### src/rtl/game_sequencer.sv
// Pong flow controller: game-tick divider, pause synchronizer and the INIT/SERVE/PLAY/PAUSE/WIN sequencer.
// Define PAUSE_DEBOUNCE_EN to debounce the synchronized pause button before edge detection.
module game_sequencer #(
  parameter int CLOCK_FREQ      = 50000000,
  parameter int TICK_RATE       = 50,
  parameter int SERVE_TICKS     = 50,
  parameter int WIN_CYCLES      = 350000000,
  parameter int DEBOUNCE_CYCLES = 500000
) (
  input  logic       clock,
  input  logic       resetApp,
  input  logic       pause,
  input  logic       p1_scored,
  input  logic       p2_scored,
  input  logic       p1_wins,
  input  logic       p2_wins,
  output logic       game_tick,
  output logic       game_reset,
  output logic       paused,
  output logic [2:0] state
);

  localparam int DIV     = CLOCK_FREQ / TICK_RATE;
  localparam int DIV_W   = (DIV > 1) ? $clog2(DIV) : 1;
  localparam int SERVE_W = $clog2(SERVE_TICKS + 1);
  localparam int WIN_W   = (WIN_CYCLES > 1) ? $clog2(WIN_CYCLES) : 1;

  localparam logic [DIV_W-1:0]   DIV_LAST   = DIV_W'(DIV - 1);
  localparam logic [SERVE_W-1:0] SERVE_LAST = SERVE_W'(SERVE_TICKS - 1);
  localparam logic [WIN_W-1:0]   WIN_LAST   = WIN_W'(WIN_CYCLES - 1);

  if (DIV < 2) begin : g_bad_div
    $error("game_sequencer: CLOCK_FREQ/TICK_RATE must be at least 2");
  end
  if (SERVE_TICKS < 1 || WIN_CYCLES < 1 || DEBOUNCE_CYCLES < 1) begin : g_bad_count
    $error("game_sequencer: SERVE_TICKS, WIN_CYCLES and DEBOUNCE_CYCLES must be at least 1");
  end

  typedef enum logic [2:0] {
    ST_INIT  = 3'd0,
    ST_SERVE = 3'd1,
    ST_PLAY  = 3'd2,
    ST_PAUSE = 3'd3,
    ST_WIN   = 3'd4
  } state_t;

  state_t               r_state;
  state_t               r_saved;
  logic                 r_game_tick;
  logic                 r_game_reset;
  logic                 r_paused;
  logic [DIV_W-1:0]     r_div_cnt;
  logic [SERVE_W-1:0]   r_serve_cnt;
  logic [WIN_W-1:0]     r_win_cnt;
  logic                 r_pause_meta;
  logic                 r_pause_sync;
  logic                 r_score_any;
  logic                 r_score_evt;

  logic                 w_base_tick;
  logic                 w_pause_press;
  logic                 w_score_any;
  logic                 w_wins;

  assign w_base_tick = (r_div_cnt == DIV_LAST);
  assign w_score_any = p1_scored | p2_scored;
  assign w_wins      = p1_wins | p2_wins;

  // NOTE: two back-to-back flops with no logic between them; the second is the first one safe to use.
  always_ff @(posedge clock or posedge resetApp) begin
    if (resetApp) begin
      r_pause_meta <= 1'b0;
      r_pause_sync <= 1'b0;
    end else begin
      r_pause_meta <= pause;
      r_pause_sync <= r_pause_meta;
    end
  end

`ifdef PAUSE_DEBOUNCE_EN
  localparam int DB_W = $clog2(DEBOUNCE_CYCLES + 1);
  localparam logic [DB_W-1:0] DB_LAST = DB_W'(DEBOUNCE_CYCLES - 1);

  logic [DB_W-1:0] r_db_cnt;
  logic            r_pause_level;
  logic            r_pause_level_d;

  // The level follows the raw input only after DEBOUNCE_CYCLES consecutive disagreeing cycles.
  always_ff @(posedge clock or posedge resetApp) begin
    if (resetApp) begin
      r_db_cnt        <= '0;
      r_pause_level   <= 1'b0;
      r_pause_level_d <= 1'b0;
    end else begin
      r_pause_level_d <= r_pause_level;
      if (r_pause_sync == r_pause_level) begin
        r_db_cnt <= '0;
      end else if (r_db_cnt == DB_LAST) begin
        r_pause_level <= r_pause_sync;
        r_db_cnt      <= '0;
      end else begin
        r_db_cnt <= r_db_cnt + 1'b1;
      end
    end
  end

  assign w_pause_press = r_pause_level & ~r_pause_level_d;
`else
  logic r_pause_sync_d;

  always_ff @(posedge clock or posedge resetApp) begin
    if (resetApp) begin
      r_pause_sync_d <= 1'b0;
    end else begin
      r_pause_sync_d <= r_pause_sync;
    end
  end

  assign w_pause_press = r_pause_sync & ~r_pause_sync_d;
`endif

  always_ff @(posedge clock or posedge resetApp) begin
    if (resetApp) begin
      r_score_any <= 1'b0;
      r_score_evt <= 1'b0;
    end else begin
      r_score_any <= w_score_any;
      r_score_evt <= w_score_any & ~r_score_any;
    end
  end

  // Free-running outside INIT so a pause never shifts the tick phase.
  always_ff @(posedge clock or posedge resetApp) begin
    if (resetApp) begin
      r_div_cnt <= '0;
    end else if (r_state == ST_INIT || w_base_tick) begin
      r_div_cnt <= '0;
    end else begin
      r_div_cnt <= r_div_cnt + 1'b1;
    end
  end

  always_ff @(posedge clock or posedge resetApp) begin
    if (resetApp) begin
      r_state      <= ST_INIT;
      r_saved      <= ST_SERVE;
      r_game_tick  <= 1'b0;
      r_game_reset <= 1'b0;
      r_paused     <= 1'b0;
      r_serve_cnt  <= '0;
      r_win_cnt    <= '0;
    end else begin
      r_game_tick  <= w_base_tick && (r_state == ST_PLAY);
      r_game_reset <= 1'b0;
      r_paused     <= 1'b0;
      case (r_state)
        // INIT holds until its game_reset pulse has been issued, then serves.
        ST_INIT: begin
          r_serve_cnt <= '0;
          r_win_cnt   <= '0;
          if (r_game_reset) begin
            r_state <= ST_SERVE;
          end else begin
            r_game_reset <= 1'b1;
          end
        end
        ST_SERVE: begin
          if (w_wins) begin
            r_state <= ST_WIN;
          end else if (w_pause_press) begin
            r_state  <= ST_PAUSE;
            r_saved  <= ST_SERVE;
            r_paused <= 1'b1;
          end else if (w_base_tick) begin
            if (r_serve_cnt == SERVE_LAST) begin
              r_state     <= ST_PLAY;
              r_serve_cnt <= '0;
            end else begin
              r_serve_cnt <= r_serve_cnt + 1'b1;
            end
          end
        end
        ST_PLAY: begin
          if (w_wins) begin
            r_state <= ST_WIN;
          end else if (r_score_evt) begin
            r_state     <= ST_SERVE;
            r_serve_cnt <= '0;
          end else if (w_pause_press) begin
            r_state  <= ST_PAUSE;
            r_saved  <= ST_PLAY;
            r_paused <= 1'b1;
          end
        end
        ST_PAUSE: begin
          if (w_wins) begin
            r_state <= ST_WIN;
          end else if (w_pause_press) begin
            r_state <= r_saved;
          end else begin
            r_paused <= 1'b1;
          end
        end
        ST_WIN: begin
          if (r_win_cnt == WIN_LAST) begin
            r_state      <= ST_INIT;
            r_game_reset <= 1'b1;
          end else begin
            r_win_cnt <= r_win_cnt + 1'b1;
          end
        end
        default: begin
          r_state      <= ST_INIT;
          r_game_reset <= 1'b1;
        end
      endcase
    end
  end

  assign game_tick  = r_game_tick;
  assign game_reset = r_game_reset;
  assign paused     = r_paused;
  assign state      = r_state;

endmodule
### config.mk
export PLATFORM = ihp-sg13g2
export DESIGN_NAME = game_sequencer
export DESIGN_NICKNAME = d
export VERILOG_FILES = /design/src/rtl/game_sequencer.sv
export SDC_FILE = /design/constraint.sdc
export NUM_CORES = 1
export LEC_CHECK = 0
export BUFFER_PORTS_ARGS = -buffer_cell sg13g2_buf_4
export CELL_PAD_IN_SITES_DETAIL_PLACEMENT = 1
export CELL_PAD_IN_SITES_GLOBAL_PLACEMENT = 2
export CORE_MARGIN = 17
export CORE_UTILIZATION = 31
export CTS_CLUSTER_SIZE = 4
export DETAILED_ROUTE_END_ITERATION = 16
export PLACE_DENSITY_LB_ADDON = 0.1
export SYNTH_ARGS = -nofsm -noshare
export SYNTH_HDL_FRONTEND = slang
export SYNTH_SLANG_ARGS = --single-unit
### constraint.sdc
create_clock -name clock -period 1.6 [get_ports clock]
set_input_delay 0.16 -clock clock [delete_from_list [all_inputs] [get_ports clock]]
set_output_delay 0.16 -clock clock [all_outputs]
set_load 0.005 [all_outputs]
==> flow_summary.ini, run 1 <==
[final_layout]
area_growth_pct = 16.9
final_common_cell = dfrbpq_1
drive_above_1_share_pct = 8.32
stdcell_count = 481
antenna_cells = 0
layout_common_cells = dfrbpq_1 (68), nor2_1 (64), buf_1 (40), nand2_1 (30), inv_1 (30)
nets = 478

[cts]
postCtsSetupRepairBufs = 0
cts_tree = built
clock-sinks = 68
cts_buffer_depth = 2
hold_buffers = 1
path_clk_slew_ps = 30
insertion_delay_ps = 290
cts_root_buf = buf_8
htree_levels = 4
cts-resized-gates = 0
numCtsBuffers = 17

[sta]
drv_fanout = 1
fin_crit_ps = 1470
tns_ps = 0
hold_viol = 0
tightest_slew_ps = 341
finalMaxSlewViolations = 0
fmax_mhz = 679
grt_setup_unrepaired = no
slew_headroom_pct = 86.4
period_share_pct = 92.0
finClkSkew_ps = 5.99
setup_viol = 0

[yosys]
synth-seq-cells = 68
netlist_area_um2 = 6760
syn_area_per_cell_um2 = 16.3
syn_inst = 415
synth.area.top_cells = dfrbpq_1 (49%), nor2_1 (6.9%), xor2_1 (4.9%), mux2_1 (4.0%), nand2_1 (3.2%)
ys_types = 31
yosysTopAreaCellShare_pct = 49.3
syn_nets = 422
synth.largest_area_cell = dfrbpq_1
ys_warn_count = 1
ys_seq_area_share_pct = 49.3

[power_and_ir_drop]
switching_share_pct = 15.2
p_comb_share_pct = 1.1
p_int_w = 0.00379
clockPowerShare_pct = 48.4
power.switching_w = 0.000680
peakVddDrop_mv = 11.4
power.total_w = 0.00447
leakage_nw = 831
powerDensity_nw_per_um2 = 566
seq_power_share_pct = 50.5

[floorplanning]
ioPinCount = 13
die_h_um = 182
taps = 0
core_area_um2 = 21200
start_util_pct = 31.9
rows = 38
fp.dieArea_um2 = 33000
die_w_um = 182

[critical_path]
rr_worst_depth = 8
worst-path-max-fanout = 8
crit_start = r_win_cnt[5]
reg2reg_from = r_win_cnt[5]
worstPathRequired_ps = 1770
cp-start-kind = flip-flop
worstPathArrival_ps = 1640
r2r-end = r_win_cnt[18]
r2r_setup_slack_ps = 130
worst_setup_path_end_kind = flip-flop
criticalPathCategory = reg2reg

[hold_path]
min_path_cells = 2
hold_start = p2_scored
hold-path-endpoint = r_score_any
hp-class = in2reg

[route]
drt-total-wl_um = 12400
drt-initial-drc-count = 109
vias_per_cell = 6.19
remaining_drc_errors = 0
postRouteAntennaNets = 0
drt_pass1_iterations = 4
vias = 2977
wire_per_inst_um = 25.7

[place]
gp_congestion = 0.448
place_hpwl_um = 9190
port_buffers = 12
place_inst = 451

[job]
cap_viol_max_count = 0

[global_route]
gr-usage-all-layers_pct = 5.37
grt_max_degree = 17
grt_pass1_wl_um = 20600
grt_overflow = 0
grt_pass1_vias = 3364
antenna_found_initial = 0

[run_status]
violations = max-fanout violations
outcome = finished with violations
[sequential cells by signal, indices dropped and copies added (netlist names)]
name,cells
r_score_evt,1
r_pause_sync_d,1
r_serve_cnt,6
game_tick,1
state,3
r_score_any,1
game_reset,1
paused,1
r_win_cnt,29
r_pause_meta,1
r_pause_sync,1
r_div_cnt,20
r_saved,2
[synthesized netlist by cell type]
cell type / instances
nor2_1: 64
buf_8: 2
nor3_2: 2
xor2_1: 23
nor2b_1: 8
or3_1: 4
nor4_2: 2
or4_1: 6
buf_2: 9
nand4_1: 20
nand3_1: 24
a22oi_1: 6
nor3_1: 17
and3_1: 1
dfrbpq_1: 68
o21ai_1: 19
and4_1: 2
a21o_1: 3
nand2b_1: 5
a21oi_1: 7
a221oi_1: 2
nand2_1: 30
nand3b_1: 2
nor4_1: 13
or2_2: 1
buf_1: 11
mux2_1: 15
inv_1: 18
xnor2_1: 8
or2_1: 6
and2_1: 17
[stage by stage]
step                      worst slack [ps]  utilization (%)  instance area [µm²]  hold WS, ps
final                                  128             37.3                 7900         60.6
after floorplan                       44.5                -                 6760          184
after detailed placement               151             33.4                 7070          188
after global placement                 149             33.4                 7070          185
after global routing                  29.3             37.3                 7900         52.7
after CTS                              127             37.3                 7900         57.4
[cell families after synthesis]
logic type,after synthesis,share of synthesized area (%)
and+or+nand+nor,224,30.1
muxes,15,4.03
xor gates and xnor gates,31,6.66
DFF,68,49.3
AOI/OAI and AO/OA,37,5.45
buffers and inverters,40,4.54
[power groups by stage]
stage	sequential (W)	combinational, W	clock [W]
2_1_floorplan	0.00228	0.0000231	0
3_3_place_gp	0.00228	0.0000492	0
3_5_place_dp	0.00228	0.0000492	0
4_1_cts	0.00226	0.0000507	0.00221
5_1_grt	0.00226	0.0000549	0.00230
6_report	0.00226	0.0000490	0.00216
[layout make-up]
cell class / count / area [µm²]
repair buffers: 59 / 535
clock buffers: 17 / 749
flip-flops and latches: 68 / 3330
clock inverters: 12 / 65.3
fillers: 1485 / 13300
multi-input cells: 307 / 3120
inverters: 18 / 98.0
[worst max-delay path by stage]
stage,cells past startpoint,endpoint,slack (ps)
after floorplan,1,game_reset,40
after global placement,8,r_win_cnt[18],150
after detailed placement,6,r_win_cnt[22],150
after CTS,8,r_win_cnt[18],130
after global routing,8,r_win_cnt[18],30
final,8,r_win_cnt[18],130
[critical path, cell delays in order, from the launching register on]
cell	delay, ps
dfrbpq_1	210
nand4_1	160
buf_1	140
nor4_1	240
buf_2	190
buf_1	120
nand3_1	100
xor2_1	120
nor2_1	50
[routing by layer]
| metal | routed length, µm | vias to the layer above | global-route usage, % | share of wire, % |
|---|---|---|---|---|
| Metal4 | 15 | 0 | 0 | 0.12 |
| Metal1 | - | 1604 | - | - |
| Metal3 | 6050 | 10 | 9.27 | 49 |
| Metal2 | 6300 | 1363 | 12.5 | 51 |
| Metal5 | 0 | - | 0 | 0 |
No activity file was read; power rests on OpenSTA's default activity.
==> inputs of run 2 (changes only) <==
==> constraint.sdc (replaced) <==
create_clock -name clock -period 1.6 [get_ports clock]
set_input_delay 0.08 -clock clock [delete_from_list [all_inputs] [get_ports clock]]
set_output_delay 0.08 -clock clock [all_outputs]
set_load 0.005 [all_outputs]
==> flow_summary.ini, run 2 (same netlist as run 1, synthesis figures left out) <==
[route]
top_layer = Metal4
drt_pass1_iterations = 4
wire_per_inst_um = 24.9
postRouteAntennaNets = 0
metal3_length_um = 5760
metal4_length_um = 65
metal2_length_um = 6230
drt-total-wl_um = 12000
vias_per_cell = 6.29
vias = 3046
remaining_drc_errors = 0
drt-initial-drc-count = 116

[cts]
cts_tree = built
cts_buffer_depth = 2
path_clk_slew_ps = 30
insertion_delay_ps = 300
numCtsBuffers = 17
clock-sinks = 68
cts_root_buf = buf_8
htree_levels = 4

[final_layout]
largest_reg_flops = 29
final_common_cell = dfrbpq_1
drive_above_1_share_pct = 8.06
layout_common_cells = dfrbpq_1 (68), nor2_1 (64), buf_1 (42), nand2_1 (30), inv_1 (30)
antenna_cells = 0
area_growth_pct = 17.4
nets = 481
top_register = r_win_cnt
n_fill_cell = 1472
stdcell_count = 484
reg_top3 = r_win_cnt x29, r_div_cnt x20, r_serve_cnt x6

[sta]
fin_crit_ps = 1400
grt_setup_unrepaired = no
finClkSkew_ps = 12.1
setup_viol = 0
hold_viol = 0
fmax_mhz = 717
tightest_slew_ps = 404
tns_ps = 0
period_share_pct = 87.2
slew_headroom_pct = 83.9
drv_fanout = 1
finalMaxSlewViolations = 0

[floorplanning]
core_area_um2 = 21200
start_util_pct = 31.9
fp.dieArea_um2 = 33000
ioPinCount = 13
die_h_um = 182
rows = 38
die_w_um = 182
taps = 0

[global_route]
grt_max_degree = 17
grt_pass1_vias = 3334
antenna_found_initial = 0
gr-usage-all-layers_pct = 5.23
grt_overflow = 0
grt_pass1_wl_um = 20300

[power_and_ir_drop]
p_comb_share_pct = 1.1
seq_power_share_pct = 50.8
powerDensity_nw_per_um2 = 560
p_int_w = 0.00379
switching_share_pct = 14.7
leakage_nw = 830
peakVddDrop_mv = 6.13
power.switching_w = 0.000653
clockPowerShare_pct = 48.1

[run_status]
violations = max-fanout violations
outcome = finished with violations

[place]
place_hpwl_um = 9120
gp_congestion = 0.448
place_inst = 451
port_buffers = 12

[critical_path]
cp-start-kind = flip-flop
worstPathArrival_ps = 1570
criticalPathCategory = reg2reg
worst-path-max-fanout = 8
worst_setup_path_end_kind = flip-flop
worstPathRequired_ps = 1770

[job]
cap_viol_max_count = 0

[hold_path]
hp-class = in2reg
[run 2: through the flow]
step | power, W | instance area, µm² | hold WS (ps) | utilization (%) | setup WS (ps)
3_3_place_gp | 0.00233 | 7070 | 181 | 33.4 | 161
5_1_grt | 0.00457 | 7940 | 50.4 | 37.5 | 36.3
3_5_place_dp | 0.00233 | 7070 | 180 | 33.4 | 156
6_report | 0.00445 | 7940 | 35.8 | 37.5 | 205
2_1_floorplan | 0.00230 | 6760 | 112 | - | 124
4_1_cts | 0.00450 | 7930 | 28.2 | 37.5 | 142
[run 2: path summary, 6_finish.rpt]
path / from / end / slack (ps) / cells after the start
setup / recovery: r_win_cnt[4] / r_win_cnt[18] / 200 / 8
hold / removal: p2_wins / paused / 40 / 3
setup reg to reg: r_win_cnt[4] / r_win_cnt[18] / 200 / 8
hold reg to reg: r_pause_meta / r_pause_sync / 200 / 0
max in group asynchronous: resetApp / r_score_any / 990 / 4
min in group asynchronous: resetApp / game_reset / 140 / 2
[run 2: layer usage]
layer / GRT usage, % / up-vias
Metal1: - / 1613
Metal2: 12.0 / 1413
Metal3: 9.17 / 20
Metal4: 0 / 0
Metal5: 0 / -
[run 2: final cells by class]
class | count | area, µm² | share of cell area, %
Clock buffer | 17 | 749 | 9.44
Clock inverter | 12 | 65.3 | 0.823
Inverter | 18 | 98.0 | 1.23
Multi-Input combinational cell | 307 | 3120 | 39.3
Sequential cell | 68 | 3330 | 42.0
Timing Repair Buffer | 62 | 573 | 7.22
[run 2: what timing repair did]
item	4_1_cts	5_1_grt
endpoints found under the hold margin	2	0
hold buffers	3	0
setup endpoints to repair	0	1
gates resized for setup	0	0
setup buffers	0	1
[run 2: critical path: stages, from the launching register on]
cell	delay, ps
dfrbpq_1	220
nand4_1	150
buf_1	140
nor4_1	190
buf_2	180
buf_1	120
nand3_1	100
xor2_1	120
nor2_1	50
[run 2: power by group through the flow]
stage	sequential, W	combinational (W)	clock, W
after floorplan	0.00228	0.0000231	0
final	0.00226	0.0000510	0.00214
after detailed placement	0.00228	0.0000488	0
after CTS	0.00226	0.0000533	0.00219
after global placement	0.00228	0.0000481	0
after global routing	0.00226	0.0000580	0.00226
